--- src/rtl/shreg_universal.sv ---
// Universal shift register: parallel load, shift/rotate both ways,
// synchronous clear, and a self-timed LSB-first serializer (PISO burst).
module shreg_universal #(
  parameter int               WIDTH   = 4,
  parameter logic [WIDTH-1:0] RST_VAL = '0
) (
  input  logic                       clk,
  input  logic                       rst_n,
  input  logic                       en,
  input  logic [2:0]                 mode,
  input  logic [WIDTH-1:0]           pin,
  input  logic                       sin_r,
  input  logic                       sin_l,
  input  logic                       start,
  output logic [WIDTH-1:0]           q,
  output logic                       sout_r,
  output logic                       sout_l,
  output logic                       ser_valid,
  output logic                       busy,
  output logic                       done,
  output logic [$clog2(WIDTH+1)-1:0] cnt
);

  localparam int CW = $clog2(WIDTH + 1);

  typedef enum logic [1:0] {
    IDLE  = 2'd0,
    SHIFT = 2'd1,
    DONE  = 2'd2
  } state_t;

  state_t         state;
  state_t         state_nxt;
  logic [WIDTH-1:0] q_nxt;
  logic [CW-1:0]  cnt_nxt;

  // State, data and burst counter advance together, only on enabled edges.
  always_ff @(posedge clk or negedge rst_n) begin
    if (!rst_n) begin
      state <= IDLE;
      q     <= RST_VAL;
      cnt   <= '0;
    end else if (en) begin
      state <= state_nxt;
      q     <= q_nxt;
      cnt   <= cnt_nxt;
    end
  end

  // Next-state decode: start beats mode in IDLE; a burst ignores all requests.
  always_comb begin
    state_nxt = state;
    q_nxt     = q;
    cnt_nxt   = cnt;
    case (state)
      IDLE: begin
        if (start) begin
          q_nxt     = pin;
          cnt_nxt   = CW'(WIDTH);
          state_nxt = SHIFT;
        end else begin
          case (mode)
            3'b001:  q_nxt = pin;
            3'b010:  q_nxt = {sin_r, q[WIDTH-1:1]};
            3'b011:  q_nxt = {q[WIDTH-2:0], sin_l};
            3'b100:  q_nxt = {q[0], q[WIDTH-1:1]};
            3'b101:  q_nxt = {q[WIDTH-2:0], q[WIDTH-1]};
            3'b111:  q_nxt = '0;
            default: q_nxt = q;
          endcase
        end
      end
      SHIFT: begin
        q_nxt = {sin_r, q[WIDTH-1:1]};
        if (cnt == CW'(1)) begin
          cnt_nxt   = '0;
          state_nxt = DONE;
        end else begin
          cnt_nxt = cnt - CW'(1);
        end
      end
      DONE: begin
        state_nxt = IDLE;
      end
      default: begin
        state_nxt = IDLE;
      end
    endcase
  end

  // Status and serial outputs come from registered state only.
  always_comb begin
    sout_r    = q[0];
    sout_l    = q[WIDTH-1];
    busy      = (state == SHIFT);
    ser_valid = (state == SHIFT);
    done      = (state == DONE);
  end

endmodule

--- config.mk ---
export PLATFORM = asap7
export DESIGN_NAME = shreg_universal
export DESIGN_NICKNAME = d
export VERILOG_FILES = /design/src/rtl/shreg_universal.sv
export SDC_FILE = /design/constraint.sdc
export NUM_CORES = 1
export LEC_CHECK = 0
export BUFFER_PORTS_ARGS = -buffer_cell BUFx3_ASAP7_75t_R
export CAP_MARGIN = 10
export CORE_MARGIN = 1.2
export CORE_UTILIZATION = 46
export CORNER = TC
export DETAILED_ROUTE_END_ITERATION = 8
export PLACE_DENSITY_LB_ADDON = 0.2
export SLEW_MARGIN = 20
export SYNTH_ARGS = -nofsm -noshare
export SYNTH_HDL_FRONTEND = slang
export SYNTH_SLANG_ARGS = --single-unit
--- constraint.sdc ---
# times in ps, capacitances in fF
create_clock -name clk -period 230 [get_ports clk]
set_input_delay 11.5 -clock clk [delete_from_list [all_inputs] [get_ports clk]]
set_output_delay 11.5 -clock clk [all_outputs]
set_load 2 [all_outputs]
--- asap7_excerpts/config.mk ---
# Excerpt of asap7/config.mk
# A value set with ?= is a default, which the design's own settings replace.
export DONT_USE_CELLS          = *x1p*_ASAP7* *xp*_ASAP7*
export DONT_USE_CELLS          += SDF* ICG*
export IO_PLACER_H             ?= M4
export IO_PLACER_V             ?= M5
export PLACE_DENSITY ?= 0.60
export MIN_ROUTING_LAYER       ?= M2
export MIN_CLK_ROUTING_LAYER   ?= M4
export MAX_ROUTING_LAYER       ?= M7
--- asap7_excerpts/tech.lef ---
# Excerpt of asap7/lef/asap7_tech_1x_201209.lef
LAYER M1
  TYPE ROUTING ;
  DIRECTION VERTICAL ;
  PITCH 0.036 ;
  WIDTH 0.018 ;
END M1
LAYER M2
  TYPE ROUTING ;
  DIRECTION HORIZONTAL ;
  WIDTH 0.018 ;
  PITCH 0.045 0.036 ;
END M2
LAYER M3
  TYPE ROUTING ;
  DIRECTION VERTICAL ;
  PITCH 0.036 ;
  WIDTH 0.018 ;
END M3
LAYER M4
  TYPE ROUTING ;
  DIRECTION HORIZONTAL ;
  PITCH 0.048 ;
  WIDTH 0.024 ;
END M4
LAYER M5
  TYPE ROUTING ;
  DIRECTION VERTICAL ;
  PITCH 0.048 ;
  WIDTH 0.024 ;
END M5
LAYER M6
  TYPE ROUTING ;
  DIRECTION HORIZONTAL ;
  PITCH 0.064 ;
  WIDTH 0.032 ;
END M6
LAYER M7
  TYPE ROUTING ;
  DIRECTION VERTICAL ;
  PITCH 0.064 ;
  WIDTH 0.032 ;
  TYPE ROUTING ;
  DIRECTION VERTICAL ;
END M7
# Excerpt of asap7/lef/asap7sc7p5t_28_R_1x_220121a.lef
SITE asap7sc7p5t
  CLASS CORE ;
  SIZE 0.054 BY 0.270 ;
END asap7sc7p5t
--- asap7_excerpts/setRC.tcl ---
# Excerpt of asap7/setRC.tcl
# kohm/um and fF/um, for estimates until the routed wires are extracted.
set_layer_rc -layer M2 -resistance 4.62311E-02 -capacitance 1.84542E-01
set_layer_rc -layer M3 -resistance 3.63251E-02 -capacitance 1.53955E-01
set_layer_rc -layer M4 -resistance 2.03083E-02 -capacitance 1.89434E-01
set_layer_rc -layer M5 -resistance 1.93005E-02 -capacitance 1.71593E-01
set_layer_rc -layer M6 -resistance 1.18619E-02 -capacitance 1.76146E-01
set_layer_rc -layer M7 -resistance 1.25311E-02 -capacitance 1.47030E-01
set_wire_rc -signal -resistance 3.23151E-02 -capacitance 1.73323E-01
set_wire_rc -clock -resistance 5.13971E-02 -capacitance 1.44549E-01
--- asap7_excerpts/cells.lib ---
/* Excerpt of the cell library that the flow read, with its values unchanged. Cells: for some kinds
   of gate, the type with the most instances after synthesis of the first run. Some cells of the
   worst setup path after layout of the first run are included. Some of that path's arcs have their
   delay table, with only the index points near the path's slews and loads. All files have the units
   and conditions of the first. Other cells, attributes and tables are omitted. */
/* asap7/lib/NLDM/asap7sc7p5t_AO_RVT_TT_nldm_211120.lib.gz */
library (asap7sc7p5t_AO_RVT_TT_nldm_211120) {
  delay_model : table_lookup;
  capacitive_load_unit (1,ff);
  leakage_power_unit : "1pW";
  time_unit : "1ps";
  voltage_unit : "1V";
  nom_temperature : 25;
  nom_voltage : 0.7;
  operating_conditions (PVT_0P7V_25C) {
    process : 1;
    temperature : 25;
    voltage : 0.7;
  }
  cell (AO21x1_ASAP7_75t_R) {
    area : 0.08748;
    leakage_power () {
      value : 121.333;
    }
    pin (Y) {
      direction : output;
      function : "(A1 * A2) + (B)";
      max_capacitance : 46.08;
    }
    pin (A1) {
      direction : input;
      capacitance : 0.556025;
    }
    pin (A2) {
      direction : input;
      capacitance : 0.57002;
    }
    pin (B) {
      direction : input;
      capacitance : 0.570737;
    }
  }
}
/* asap7/lib/NLDM/asap7sc7p5t_INVBUF_RVT_TT_nldm_220122.lib.gz */
library (asap7sc7p5t_INVBUF_RVT_TT_nldm_211120) {
  lu_table_template (delay_template_7x7_x1) {
    variable_1 : input_net_transition;
    variable_2 : total_output_net_capacitance;
  }
  cell (BUFx3_ASAP7_75t_R) {
    area : 0.08748;
    pin (Y) {
      direction : output;
      function : "A";
      max_capacitance : 92.16;
      timing () {
        related_pin : "A";
        timing_sense : positive_unate;
        timing_type : combinational;
        cell_fall (delay_template_7x7_x1) {
          index_1 ("20, 40, 80");
          index_2 ("1.44, 2.88");
          values ( \
            "22.0225, 24.2364", \
            "28.2286, 30.5576", \
            "36.802, 39.3076" \
          );
        }
      }
    }
    pin (A) {
      direction : input;
      capacitance : 0.62959;
    }
  }
  cell (INVx1_ASAP7_75t_R) {
    area : 0.04374;
    leakage_power () {
      value : 51.1588;
    }
    pin (Y) {
      direction : output;
      function : "!A";
      max_capacitance : 46.08;
    }
    pin (A) {
      direction : input;
      capacitance : 0.619928;
    }
  }
  cell (INVx2_ASAP7_75t_R) {
    area : 0.05832;
    pin (Y) {
      direction : output;
      function : "!A";
      max_capacitance : 92.16;
      timing () {
        related_pin : "A";
        timing_sense : negative_unate;
        timing_type : combinational;
        cell_fall (delay_template_7x7_x1) {
          index_1 ("10, 20, 40, 80, 160");
          index_2 ("1.44, 2.88, 5.76");
          values ( \
            "7.30973, 9.83937, 14.5092", \
            "9.59509, 12.9774, 18.1067", \
            "12.5998, 17.2747, 24.2315", \
            "16.4394, 22.9061, 32.6405", \
            "21.1929, 30.1373, 43.4081" \
          );
        }
      }
    }
    pin (A) {
      direction : input;
      capacitance : 1.19281;
    }
  }
}
/* asap7/lib/NLDM/asap7sc7p5t_SEQ_RVT_TT_nldm_220123.lib */
library (asap7sc7p5t_SEQ_RVT_TT_nldm_220123) {
  lu_table_template (delay_template_7x7) {
    variable_1 : input_net_transition;
    variable_2 : total_output_net_capacitance;
  }
  cell (DFFASRHQNx1_ASAP7_75t_R) {
    area : 0.37908;
    leakage_power () {
      value : 288.555;
    }
    pin (QN) {
      direction : output;
      function : "IQN";
      max_capacitance : 46.08;
      timing () {
        related_pin : "CLK";
        timing_sense : non_unate;
        timing_type : rising_edge;
        cell_rise (delay_template_7x7) {
          index_1 ("10, 20");
          index_2 ("2.88, 5.76, 11.52");
          values ( \
            "66.7304, 80.8384, 105.117", \
            "70.0939, 84.197, 108.496" \
          );
        }
      }
    }
    pin (CLK) {
      direction : input;
      capacitance : 0.462899;
    }
    pin (D) {
      direction : input;
      capacitance : 0.561679;
    }
    pin (RESETN) {
      direction : input;
      capacitance : 0.73979;
    }
    pin (SETN) {
      direction : input;
      capacitance : 1.07945;
    }
    ff (IQN,IQNN) {
      clear : "!SETN";
      clocked_on : "CLK";
      next_state : "!D";
      preset : "!RESETN";
    }
  }
}
/* asap7/lib/NLDM/asap7sc7p5t_SIMPLE_RVT_TT_nldm_211120.lib.gz */
library (asap7sc7p5t_SIMPLE_RVT_TT_nldm_211120) {
  lu_table_template (delay_template_7x7_x1) {
    variable_1 : input_net_transition;
    variable_2 : total_output_net_capacitance;
  }
  cell (NAND2x2_ASAP7_75t_R) {
    area : 0.1458;
    pin (Y) {
      direction : output;
      function : "(!A) + (!B)";
      max_capacitance : 92.16;
      timing () {
        related_pin : "A";
        timing_sense : negative_unate;
        timing_type : combinational;
        cell_rise (delay_template_7x7_x1) {
          index_1 ("20, 40");
          index_2 ("1.44, 2.88, 5.76, 11.52");
          values ( \
            "15.6461, 18.69, 24.5359, 36.0475", \
            "21.1904, 25.2834, 32.0861, 43.7188" \
          );
        }
      }
    }
    pin (A) {
      direction : input;
      capacitance : 1.92205;
    }
    pin (B) {
      direction : input;
      capacitance : 2.03952;
    }
  }
  cell (NOR2x1_ASAP7_75t_R) {
    area : 0.08748;
    leakage_power () {
      value : 82.0628;
    }
    pin (Y) {
      direction : output;
      function : "(!A * !B)";
      max_capacitance : 46.08;
    }
    pin (A) {
      direction : input;
      capacitance : 1.00136;
    }
    pin (B) {
      direction : input;
      capacitance : 1.01718;
    }
  }
}
* Word level (Yosys, flattened, before mapping)
Cells that the tools add are included.
** Word-level totals
- Flip-flop bits (word level) :: 9
- Input port bits :: 13
- Output and inout bits :: 12
- Logic and storage cells :: 30
** Operators by class
- $add $sub $neg :: 1
- Eq/ne operators :: 12
- Mux-type cells :: 9
- Reductions and logical operators :: 5
** Operators by type and width (count)
- 4-bit case mux with 6 select lines :: 1
- 3-bit == test (second input constant) :: 3
- 3-bit AND reduction :: 3
- 8-bit by 2-bit inequality test with 1-bit output (second input constant) :: 1
- 4-bit case mux with 2 select lines :: 1
- 3-bit by 1-bit == test with 1-bit output (second input constant) :: 2
- 3-bit by 2-bit == test with 1-bit output (second input constant) :: 2
- 3-bit two-way mux :: 2
- 3-bit case mux with 2 select lines :: 1
- 2-bit two-way mux :: 2
- 4-bit two-way mux :: 1
- 2-bit case mux with 2 select lines :: 1
- 3-bit by 1-bit subtractor with 3-bit output (second input constant) :: 1
- 2-bit by 1-bit == test with 1-bit output (second input constant) :: 1
- 2-bit == test (second input constant) :: 1
- 2-bit zero test :: 1
- 2-bit by 1-bit inequality test with 1-bit output (second input constant) :: 1
- 2-bit inequality test (second input constant) :: 1
- 2-bit nonzero test :: 1

* Longest topological paths before layout
Gate-level depths: netlist of the first run.
- Depth after elaboration :: 4
- Depth in mapped cells :: 6
- Depth with buffers taken out :: 5

* Least setup slack after synthesis of the first run
OpenSTA, ideal clock, no wires.
- Path kind :: reg2reg
- Start :: register state[1]
- End :: register q[3]
- Setup time :: 27.9 ps
- Data arrival time :: 196.3 ps
- Data required time :: 202.1 ps
- Slack :: 5.8 ps
- Stages on the path, launching flop included :: 6
- Buffers on the path :: 0
- Cell sequence :: DFFASRHQNx1 > NAND2x1 > AOI21x1 > OR2x2 > OA21x2 > AOI22x1
** Between the ends
- Longest elaborated chain between the ends :: 3
- Elaborated cells on any way between the ends :: 6
- Those cells by class :: eq/ne (2); mux (1); reduce/logical (3)
** Ends and longest elaborated chain
- from (decl) :: RTL line 32 : state_t state;
- from (signal assigned) :: RTL line 44 : state <= state_nxt;
- 2-bit zero test / 2-bit by 1-bit == test with 1-bit output (equally long branches) :: RTL line 55 : case (state)
- 8-bit by 2-bit inequality test with 1-bit output (no source line) / 2-bit nonzero test (equally long branches)
- 3-bit AND reduction (no source line)
- to (signal assigned) :: RTL line 45 : q <= q_nxt;
- to (decl) :: RTL line 15 : output logic [WIDTH-1:0] q,
Several ways; a longest one is shown, not always the timed one.
A chain may end at the register's enable or synchronous reset.

* Worst setup path in the final report of the first run
- Start :: register state[0]
- End :: output busy
** Between the ends
- Longest elaborated chain between the ends :: 1
** Ends and longest elaborated chain
- 2-bit by 1-bit == test with 1-bit output :: RTL line 95 : busy = (state == SHIFT);
- to (decl) :: RTL line 19 : output logic busy,
Every way passes these cells.

* Cells and area after synthesis of the first run, for the excerpt's cell types
** Cells by type
- INVx1 :: count 14, area of all instances 0.612 µm²
- DFFASRHQNx1 :: count 9, area of all instances 3.412 µm²
- AO21x1 :: count 7, area of all instances 0.612 µm²
- NOR2x1 :: count 7, area of all instances 0.612 µm²
- INVx2 :: count 2, area of all instances 0.117 µm²
- NAND2x2 :: count 1, area of all instances 0.146 µm²
- BUFx3 :: count 1, area of all instances 0.087 µm²
- types not in the excerpt (18) :: count 45, area of all instances 4.782 µm²
- total :: count 86, area of all instances 10.381 µm²

* Worst setup path after layout of the first run, arc by arc
With extracted wires. A load is pins plus wire; the timer also models wire resistance, so a delay can differ from the table's value at that load.
** Launch
- Path kind :: reg2out
- Launch clock arrival :: 38.8 ps
** Arc by arc
- DFFASRHQNx1 :: arc CLK to QN, edges rise to rise, wire delay to the input 0.0 ps, slew at the input 18.7 ps, output load 4.91 fF, arc delay 79.5 ps, output arrival 118.3 ps
- INVx2 :: arc A to Y, edges rise to fall, wire delay to the input 0.3 ps, slew at the input 58.5 ps, output load 2.63 fF, arc delay 18.8 ps, output arrival 137.3 ps
- NAND2x2 :: arc A to Y, edges fall to rise, wire delay to the input 0.3 ps, slew at the input 21.9 ps, output load 5.08 fF, arc delay 23.7 ps, output arrival 161.3 ps
- INVx2 :: arc A to Y, edges rise to fall, wire delay to the input 0.6 ps, slew at the input 31.0 ps, output load 4.67 fF, arc delay 18.9 ps, output arrival 180.8 ps
- BUFx3 :: arc A to Y, edges fall to fall, wire delay to the input 0.5 ps, slew at the input 23.8 ps, output load 2.35 fF, arc delay 24.5 ps, output arrival 205.8 ps
** End of the path
- Data arrival time :: 206.1 ps
- Data required time :: 218.5 ps
- Slack :: 12.4 ps

==> results.tsv, run 1 <==
metric	value	unit
RSZ-0062 raised after global routing	false	
Tmin final	218	ps
sw frac	0.417	
DRT Pass-1 Iters	2	
Min Hold Slack	6.07	ps
CP max FO	7	
Rel. slew slack	0.817	
crit path kind	reg2out	
DR WL/cell	1.42	um
synthesized netlist cell count	86	
setup violators final	0	
Iter 0 DRT Violations	42	
number of global-route vias before repair	905	
critical path required time	219	ps
WP data arrival	206	ps
f_max	4600	MHz
Avg Cell Area, Syn	0.121	sq um
fraction of the cycle the final worst path needs	0.946	
CP startpoint kind	flip-flop	
Reg power frac	0.283	
die area	51.1	sq um
CTS Buf Count	3	
first-pass GRT wire length	383	um
DPL Wire Length	191	um
post-CTS resize count	0	
M3 global-route usage	0.107	
R2R depth	5	
TritonCTS clock tree	done	
final WL	225	um
Vias	893	
setup_tns	0	ps
gr usage total	0.0590	
Worst-Skew Late Latency	39	ps
sequential area share after synthesis	0.329	
actual slew at the worst max-slew pin	58.5	ps
VDD IR-drop max	0.00936	V
crit path cell chain	INVx2 -> NAND2x2 -> INVx2 -> BUFx3	
M2 usage	0.129	
Clock transition at path regs	19	ps
largest net degree at the start of global routing	11	
Die W	7.15	um
I/O Buffers	24	
Crit path depth	4	
gr busiest metal	M2	
Worst Hold Class	in2reg	
Core ar.	21.6	sq um
critical path buffer and inverter count	3	
Cell Int Power	0.220	mW
Slowest-stage cell, CP	DFFASRHQNx1	
Clock Tree Buf Depth	2	
vias per std cell	5.65	
gp weighted congestion	0.469	
num rows	17	
global-route track usage on M4	0.0182	
I/O pin count	25	
Placed Cells	151	
max incr delay on CP	79	ps
Synth area leader	DFFASRHQNx1	
grt total ovfl	0	
Max-cap violations	0	
final max-slew violation count	0	
end-of-flow core utilization	0.663	
WHS Path Cells	3	
Final ANT Viol Nets	0	
post-synth top area share	0.329	
Non-Filler Instances	158	
status	finished clean	
Logic pwr share	0.627	
# diodes	0	
Final #Nets	138	
CTS Root Cell	BUFx2	
critical path endpoint category	output pin	
cell area after synthesis	10.4	sq um
Area Overhead vs Synth	37.8	%
Sw Pwr	0.157	mW
Initial Util	0.481	
Yosys warning total	1	
leakage	9.89	nW
# clock sinks	9	
Remaining DRCs	0	
Area contributors post-synth	DFFASRHQNx1, AO21x1, INVx1	
Layout Skew	2.59	ps
endpoints failing hold	0	
chip height	7.15	um
Seq cells post-synth	9	
share of cells above drive strength 1	0.419	
power density cells	26400	nW/um^2
Clock power frac	0.090	
H-Tree Depth	1	
Synth cell types	25	
Top Family by Delay on Critical Path	flip-flops	
Top cell by count, worst path	INVx2	
==> through the flow <==
step	setup WS [ps]	total power [mW]	cell area, sq um
final	12.4	0.377	14.3
after global routing	4.95	0.394	14.3
after CTS	13.1	0.378	14.3
after detailed placement	17.7	0.343	13.8
after global placement	19.4	0.342	13.8
after floorplan	5.83	0.271	10.7
==> flip-flops by register name, summed over array words and instances, names as in the netlist <==
| signal | flops |
|---|---|
| q | 4 |
| state | 2 |
| cnt | 3 |
==> placed cells by master (no fill, tap or decap) <==
| cell type | n |
|---|---|
| DFFASRHQNx1 | 9 |
| XOR2x1 | 1 |
| BUFx3 | 28 |
| OR2x2 | 1 |
| INVx2 | 2 |
| AO21x1 | 7 |
| NAND2x2 | 1 |
| AO221x1 | 4 |
| AO32x1 | 2 |
| INVx1 | 14 |
| AND4x1 | 1 |
| AND3x1 | 5 |
| AND2x2 | 3 |
| AO22x2 | 1 |
| NAND2x1 | 4 |
| AO211x2 | 1 |
| AOI21x1 | 1 |
| OR3x1 | 4 |
| AOI22x1 | 2 |
| OA21x2 | 6 |
| OAI21x1 | 2 |
| TIEHIx1 | 9 |
| OA211x2 | 2 |
| NOR2x1 | 7 |
| BUFx2 | 7 |
==> path summary, 6_finish.rpt <==
check                                           from              endpoint  slack, ps
max in group asynchronous                      rst_n      q[2]$_DFFE_PN0P_        201
worst min-delay path                              en  state[0]$_DFFE_PN0P_          6
min in group asynchronous                      rst_n  state[0]$_DFFE_PN0P_         13
worst max register to register  state[1]$_DFFE_PN0P_      q[0]$_DFFE_PN0P_         14
worst min register to register      q[3]$_DFFE_PN0P_      q[3]$_DFFE_PN0P_         63
worst max-delay path            state[0]$_DFFE_PN0P_                  busy         12
==> cell type report <==
cell class / instances / area, sq um
Inverter: 16 / 0.729
Timing Repair Buffer: 31 / 2.67
Multi-Input combinational cell: 55 / 5.82
Clock buffer: 4 / 0.292
Sequential cell: 9 / 3.41
Tie cell: 9 / 0.394
Fill cell: 139 / 7.26
Tap cell: 34 / 0.991
==> power groups by stage <==
| stage | combinational (mW) | clock (mW) | sequential [mW] |
|---|---|---|---|
| after detailed placement | 0.235 | 0 | 0.108 |
| after CTS | 0.238 | 0.0338 | 0.107 |
| after global placement | 0.235 | 0 | 0.107 |
| after global routing | 0.250 | 0.0354 | 0.109 |
| after floorplan | 0.167 | 0 | 0.104 |
| final | 0.236 | 0.0338 | 0.107 |
==> synthesized netlist by cell type <==
| cell type | number |
|---|---|
| INVx2 | 2 |
| OAI21x1 | 2 |
| XOR2x1 | 1 |
| OA211x2 | 2 |
| OA21x2 | 6 |
| AO221x1 | 4 |
| NOR2x1 | 7 |
| INVx1 | 14 |
| NAND2x2 | 1 |
| AO211x2 | 1 |
| AND2x2 | 3 |
| AO21x1 | 7 |
| AO32x1 | 2 |
| NAND2x1 | 4 |
| OR2x2 | 1 |
| TIEHIx1 | 1 |
| DFFASRHQNx1 | 9 |
| OR3x1 | 4 |
| AND4x1 | 1 |
| BUFx2 | 4 |
| BUFx3 | 1 |
| AOI21x1 | 1 |
| AO22x2 | 1 |
| AOI22x1 | 2 |
| AND3x1 | 5 |
==> worst reg2reg max path, stage delays in order, from the launching register on <==
cell	delay, ps
DFFASRHQNx1	69
NAND2x1	29
AOI21x1	25
OR3x1	40
AND2x2	22
AO22x2	26
==> metal layers <==
metal	routed length (um)	part of all wire
M5	17	0.076
M6	0	0
M4	24	0.11
M3	103	0.46
M2	80	0.36
M7	0	0
==> repair_timing <==
item                                   in CTS  in global routing
setup buffers                               0                  0
endpoints found under the hold margin       9                  0
hold buffers                                3                  0
==> cells by family after synthesis <==
logic type / count (synthesis) / share of synthesized area
other cells: 1 / 0.00421
flops: 9 / 0.329
xor+xnor: 1 / 0.0169
simple gates: 26 / 0.226
buf+inv: 21 / 0.107
compound gates: 28 / 0.317
Note: power is estimated with default switching activity, not from simulation.
==> inputs of run 2 (changes only) <==
ABC_AREA = 1   (was not set)
CORE_UTILIZATION = 48   (was 46)
PLACE_DENSITY = 0.76   (was not set)
PLACE_DENSITY_LB_ADDON = not set   (was 0.2)
==> run 2 against run 1 <==
Compared with the run above:
- final area up 18%
- first-iteration DRC count down 24%
- largest cell class unchanged
- power down 6.1%
- critical path type is now reg2reg
- worst setup slack worse by 3.6 ps
- synthesized area up 26%
- combinational power down 5%
- routed wire length up 9.8%
- die area up 14%
- critical endpoint is now q[1]$_DFFE_PN0P_
- count of clock-buffer cells in the layout unchanged
==> results.tsv, run 2 <==
metric	value	unit
status	finished clean	
grt total ovfl	0	
final WL	247	um
final max-slew violation count	0	
# diodes	0	
Rel. slew slack	0.780	
WP data arrival	246	ps
Clock Tree Buf Depth	2	
most instantiated cells after synthesis	INVx1, OAI21x1, AOI21x1, DFFASRHQNx1, NAND2x1	
reg2reg start	state[1]$_DFFE_PN0P_	
Initial Util	0.525	
Async S/R FF share, synth	1.00	
critical path required time	254	ps
Synth area leader	DFFASRHQNx1	
gp weighted congestion	0.450	
Biggest register	q	
Final #Nets	158	
biggest regs	q (4), cnt (3), state (2)	
TritonCTS clock tree	done	
DRT Pass-1 Iters	2	
Synth cell types	22	
fin area	16.9	sq um
Vias	946	
crit path cell chain	BUFx3 -> NAND2x2 -> BUFx6f -> NOR2x1 -> NOR2x1 -> OAI21x1 -> NAND2x2	
Max-cap violations	0	
Die W	7.62	um
CP startpoint kind	flip-flop	
Area Overhead vs Synth	29.0	%
crit path kind	reg2reg	
actual slew at the worst max-slew pin	70.5	ps
fillcell total	135	
reg2reg end	q[1]$_DFFE_PN0P_	
placed instance area	15.6	sq um
hold endpoint	state[0]$_DFFE_PN0P_	
Core ar.	24.9	sq um
Worst Hold Class	in2reg	
Avg Cell Area, Syn	0.126	sq um
commonest non-fill, non-tap cell in the layout	BUFx3	
Top Family by Delay on Critical Path	flip-flops	
num rows	18	
Remaining DRCs	0	
RSZ-0062 raised after global routing	false	
Worst-Skew Late Latency	39	ps
f_max	4520	MHz
# clock sinks	9	
I/O Buffers	24	
gr usage total	0.0555	
vias per std cell	5.26	
Area contributors post-synth	DFFASRHQNx1, OAI21x1, AOI21x1	
sequential area share after synthesis	0.261	
die area	58.0	sq um
fraction of the cycle the final worst path needs	0.962	
top-count cell post-synth	INVx1	
DP Worst Slack	-6.20	ps
post-CTS resize count	0	
Slowest-stage cell, CP	DFFASRHQNx1	
critical path buffer and inverter count	2	
cell area after synthesis	13.1	sq um
Final ANT Viol Nets	0	
VDD IR-drop max	0.0114	V
post-synth top area share	0.261	
max incr delay on CP	79	ps
final setup margin	8.81	ps
CTS Root Cell	BUFx2	
I/O pin count	25	
Yosys warning total	1	
power density cells	21000	nW/um^2
Clock transition at path regs	19	ps
synthesized netlist cell count	104	
Seq cells post-synth	9	
endpoints failing hold	0	
critical path endpoint category	flip-flop	
first-pass GRT wire length	416	um
Layout Skew	3.16	ps
DR WL/cell	1.37	um
H-Tree Depth	1	
CP max FO	5	
commonest non-fill, non-tap cells in the layout	BUFx3, INVx1, OAI21x1	
largest net degree at the start of global routing	10	
Main synth FF type	DFFASRHQNx1	
setup_tns	0	ps
CTS Buf Count	3	
reg-to-reg slack, setup	9	ps
HP Start	en	
max reg flops	4	
setup violators final	0	
Tmin final	221	ps
WHS Path Cells	3	
Iter 0 DRT Violations	32	
R2R depth	7	
number of global-route vias before repair	974	
chip height	7.62	um
share of cells above drive strength 1	0.382	
DPL Wire Length	196	um
leakage	12.4	nW
run 2: changes by cell type in the layout (fill, tap and decap cells not counted), sizes merged, moves of 4 or more:
| cell | previous run | this run |
|---|---|---|
| AOI21 | 1 | 11 |
| AO221 | 4 | 0 |
| OR3 | 4 | 0 |
| BUF | 35 | 39 |
| NAND3 | 0 | 5 |
| INV | 16 | 22 |
| NAND2 | 5 | 14 |
| AO21 | 7 | 2 |
| OAI21 | 2 | 12 |
| NOR3 | 0 | 4 |
run 2: timing repair:
action                     in CTS  in global routing
setup endpoints to repair       6                  3
hold endpoints to repair        9                  0
hold buffers                    3                  0
pin swaps                       1                  0
setup buffers                   6                  1
run 2: where the power goes:
part / total [mW] / switching [mW] / internal, mW
sequential: 0.0955 / 0.0206 / 0.0749
combinational: 0.225 / 0.123 / 0.102
clock: 0.0340 / 0.0164 / 0.0176
total: 0.354 / 0.160 / 0.195
run 2: how the worst max path moves through the flow:
stage	startpoint	endpoint	slack, ps	cells past startpoint
2_1_floorplan	state[1]$_DFFE_PN0P_	q[1]$_DFFE_PN0P_	14	6
3_3_place_gp	state[1]$_DFFE_PN0P_	q[2]$_DFFE_PN0P_	-2	5
3_5_place_dp	state[1]$_DFFE_PN0P_	q[2]$_DFFE_PN0P_	-6	5
4_1_cts	state[1]$_DFFE_PN0P_	q[2]$_DFFE_PN0P_	6	5
5_1_grt	state[1]$_DFFE_PN0P_	q[1]$_DFFE_PN0P_	2	7
6_report	state[1]$_DFFE_PN0P_	q[1]$_DFFE_PN0P_	9	7
run 2: routing by layer:
metal	GRT usage	vias up	wire, um
M1	-	393	-
M2	0.108	494	88
M3	0.116	43	122
M4	0.0275	16	20
M5	0.0181	0	14
M6	0	0	0
M7	0	-	0
run 2: through the flow:
stage	util	std cells	power [mW]	hold slack, ps
after floorplan	-	112	0.252	-9.66
after global placement	0.627	166	0.298	8.80
after detailed placement	0.627	166	0.301	8.86
after CTS	0.671	179	0.352	3.16
after global routing	0.677	180	0.370	3.99
final	0.677	180	0.354	4.73
run 2: final cells by class:
type / count / area [sq um] / area share
Multi-Input combinational cell: 65 / 7.42 / 0.440
Sequential cell: 9 / 3.41 / 0.202
Timing Repair Buffer: 35 / 3.13 / 0.186
Inverter: 22 / 1.17 / 0.0691
Tap cell: 36 / 1.05 / 0.0622
Tie cell: 9 / 0.394 / 0.0233
Clock buffer: 4 / 0.292 / 0.0173
run 2: logic make-up after synthesis:
| family | after synthesis | share of synthesized area |
|---|---|---|
| xor+xnor | 1 | 0.0123 |
| compound gates | 28 | 0.242 |
| flops | 9 | 0.261 |
| other cells | 1 | 0.00334 |
| buf+inv | 29 | 0.168 |
| simple gates | 36 | 0.313 |
run 2: worst reg2reg max path, stage by stage, from the launching register on:
cell,delay (ps)
DFFASRHQNx1,79
BUFx3,32
NAND2x2,15
BUFx6f,23
NOR2x1,11
NOR2x1,17
OAI21x1,17
NAND2x2,12
==> inputs of run 3 (changes only) <==
BUFFER_PORTS_ARGS = -buffer_cell BUFx2_ASAP7_75t_R   (was -buffer_cell BUFx3_ASAP7_75t_R)
==> run 3 against run 2 <==
Compared with the run above:
- count of clock-buffer cells in the layout unchanged
- via count increased by 3.5%
- clock skew decreased by 1.1 ps
- largest power group unchanged
- maximum frequency increased by 1.5%
==> results.tsv, run 3 (synthesis results as in run 2) <==
metric	value	unit
max reg flops	4	
f_max	4590	MHz
# diodes	0	
endpoints failing hold	0	
# clock sinks	9	
I/O Buffers	24	
DPL Wire Length	202	um
largest net degree at the start of global routing	10	
status	finished clean	
Remaining DRCs	0	
reg-to-reg slack, setup	12	ps
Iter 0 DRT Violations	17	
CTS Root Cell	BUFx2	
share of cells above drive strength 1	0.382	
Max-cap violations	0	
Vias	979	
Layout Skew	2.05	ps
H-Tree Depth	1	
Worst Hold Class	in2reg	
chip height	7.62	um
fraction of the cycle the final worst path needs	0.948	
DRT Pass-1 Iters	2	
leakage	11.6	nW
Die W	7.62	um
critical path endpoint category	flip-flop	
hold endpoint	state[0]$_DFFE_PN0P_	
Clock Tree Buf Depth	2	
final WL	247	um
CTS Buf Count	3	
critical path required time	252	ps
commonest non-fill, non-tap cells in the layout	BUFx2, INVx1, OAI21x1	
RSZ-0062 raised after global routing	false	
power density cells	20800	nW/um^2
Min Hold Slack	6.56	ps
Initial Util	0.525	
Final #Nets	158	
gr usage total	0.0579	
TritonCTS clock tree	done	
CP startpoint kind	flip-flop	
num rows	18	
commonest non-fill, non-tap cell in the layout	BUFx2	
die area	58.0	sq um
Register Area	3.41	sq um
reg2reg start	state[1]$_DFFE_PN0P_	
WP data arrival	240	ps
actual slew at the worst max-slew pin	67.5	ps
Final ANT Viol Nets	0	
final max-slew violation count	0	
gp weighted congestion	0.462	
biggest regs	q (4), cnt (3), state (2)	
CP startpoint	state[1]$_DFFE_PN0P_	
Core ar.	24.9	sq um
Tmin final	218	ps
WHS Path Cells	3	
Biggest register	q	
Multi-input gate area	7.42	sq um
HP Start	en	
setup_tns	0	ps
post-CTS resize count	0	
vias per std cell	5.44	
Worst-Skew Late Latency	39	ps
number of global-route vias before repair	968	
crit path kind	reg2reg	
setup violators final	0	
reg2reg end	q[1]$_DFFE_PN0P_	
Clock transition at path regs	19	ps
DR WL/cell	1.37	um
Rel. slew slack	0.789	
Area Overhead vs Synth	26.8	%
fillcell total	120	
CP max FO	5	
first-pass GRT wire length	433	um
grt total ovfl	0	
I/O pin count	25	
R2R depth	7	
VDD IR-drop max	0.0103	V
run 3: cell types whose count changed in the layout (fill, tap and decap cells not counted):
| cell | change |
|---|---|
| BUFx2 | +24 |
| BUFx3 | -25 |
| BUFx6f | +1 |
run 3: per-stage QoR:
step                utilization  setup slack, ps  total power, mW  instance area [sq um]  std cells
floorplan                     -             14.0            0.252                   13.4        112
global placement          0.613            -2.14            0.286                   15.3        166
detailed placement        0.613            -6.67            0.289                   15.3        166
CTS                       0.659             6.90            0.343                   16.4        179
global route              0.665             4.69            0.362                   16.6        180
finish                    0.665             12.0            0.345                   16.6        180
run 3: cell type report:
| cell class | count | area share |
|---|---|---|
| clock buffer | 4 | 0.0176 |
| multi-input combinational | 65 | 0.448 |
| sequential | 9 | 0.206 |
| timing repair buffer | 35 | 0.172 |
| tap | 36 | 0.0633 |
| tie | 9 | 0.0237 |
| inverter | 22 | 0.0704 |
run 3: critical path, stage by stage (launching register included):
cell	delay, ps
DFFASRHQNx1	76
BUFx6f	29
NAND2x2	15
BUFx6f	23
NOR2x1	11
NOR2x1	17
OAI21x1	17
NAND2x2	12
run 3: repair_timing:
| item | CTS | global route |
|---|---|---|
| pin swaps | 1 | 0 |
| hold buffers | 3 | 0 |
| setup buffers | 6 | 1 |
| gates cloned | 0 | 0 |
| endpoints found under the setup margin | 6 | 2 |
| endpoints found under the hold margin | 9 | 0 |
run 3: how the worst max path moves through the flow:
stage | end | depth (start not counted)
floorplan | q[1]$_DFFE_PN0P_ | 6
global placement | q[2]$_DFFE_PN0P_ | 5
detailed placement | q[2]$_DFFE_PN0P_ | 5
CTS | q[2]$_DFFE_PN0P_ | 5
global route | q[2]$_DFFE_PN0P_ | 7
finish | q[1]$_DFFE_PN0P_ | 7
run 3: layer usage:
metal  up-vias  global-route usage  routed length, um
M7           -                   0                  0
M2         519               0.119                 86
M6           0                   0                  0
M3          48               0.119                129
M1         393                   -                  -
M5           0              0.0195                 11
M4          19              0.0240                 19
run 3: report_power, final:
part	internal (mW)	switching [mW]
Combinational	0.0929	0.122
Sequential	0.0748	0.0203
Clock	0.0176	0.0172
Total	0.185	0.160
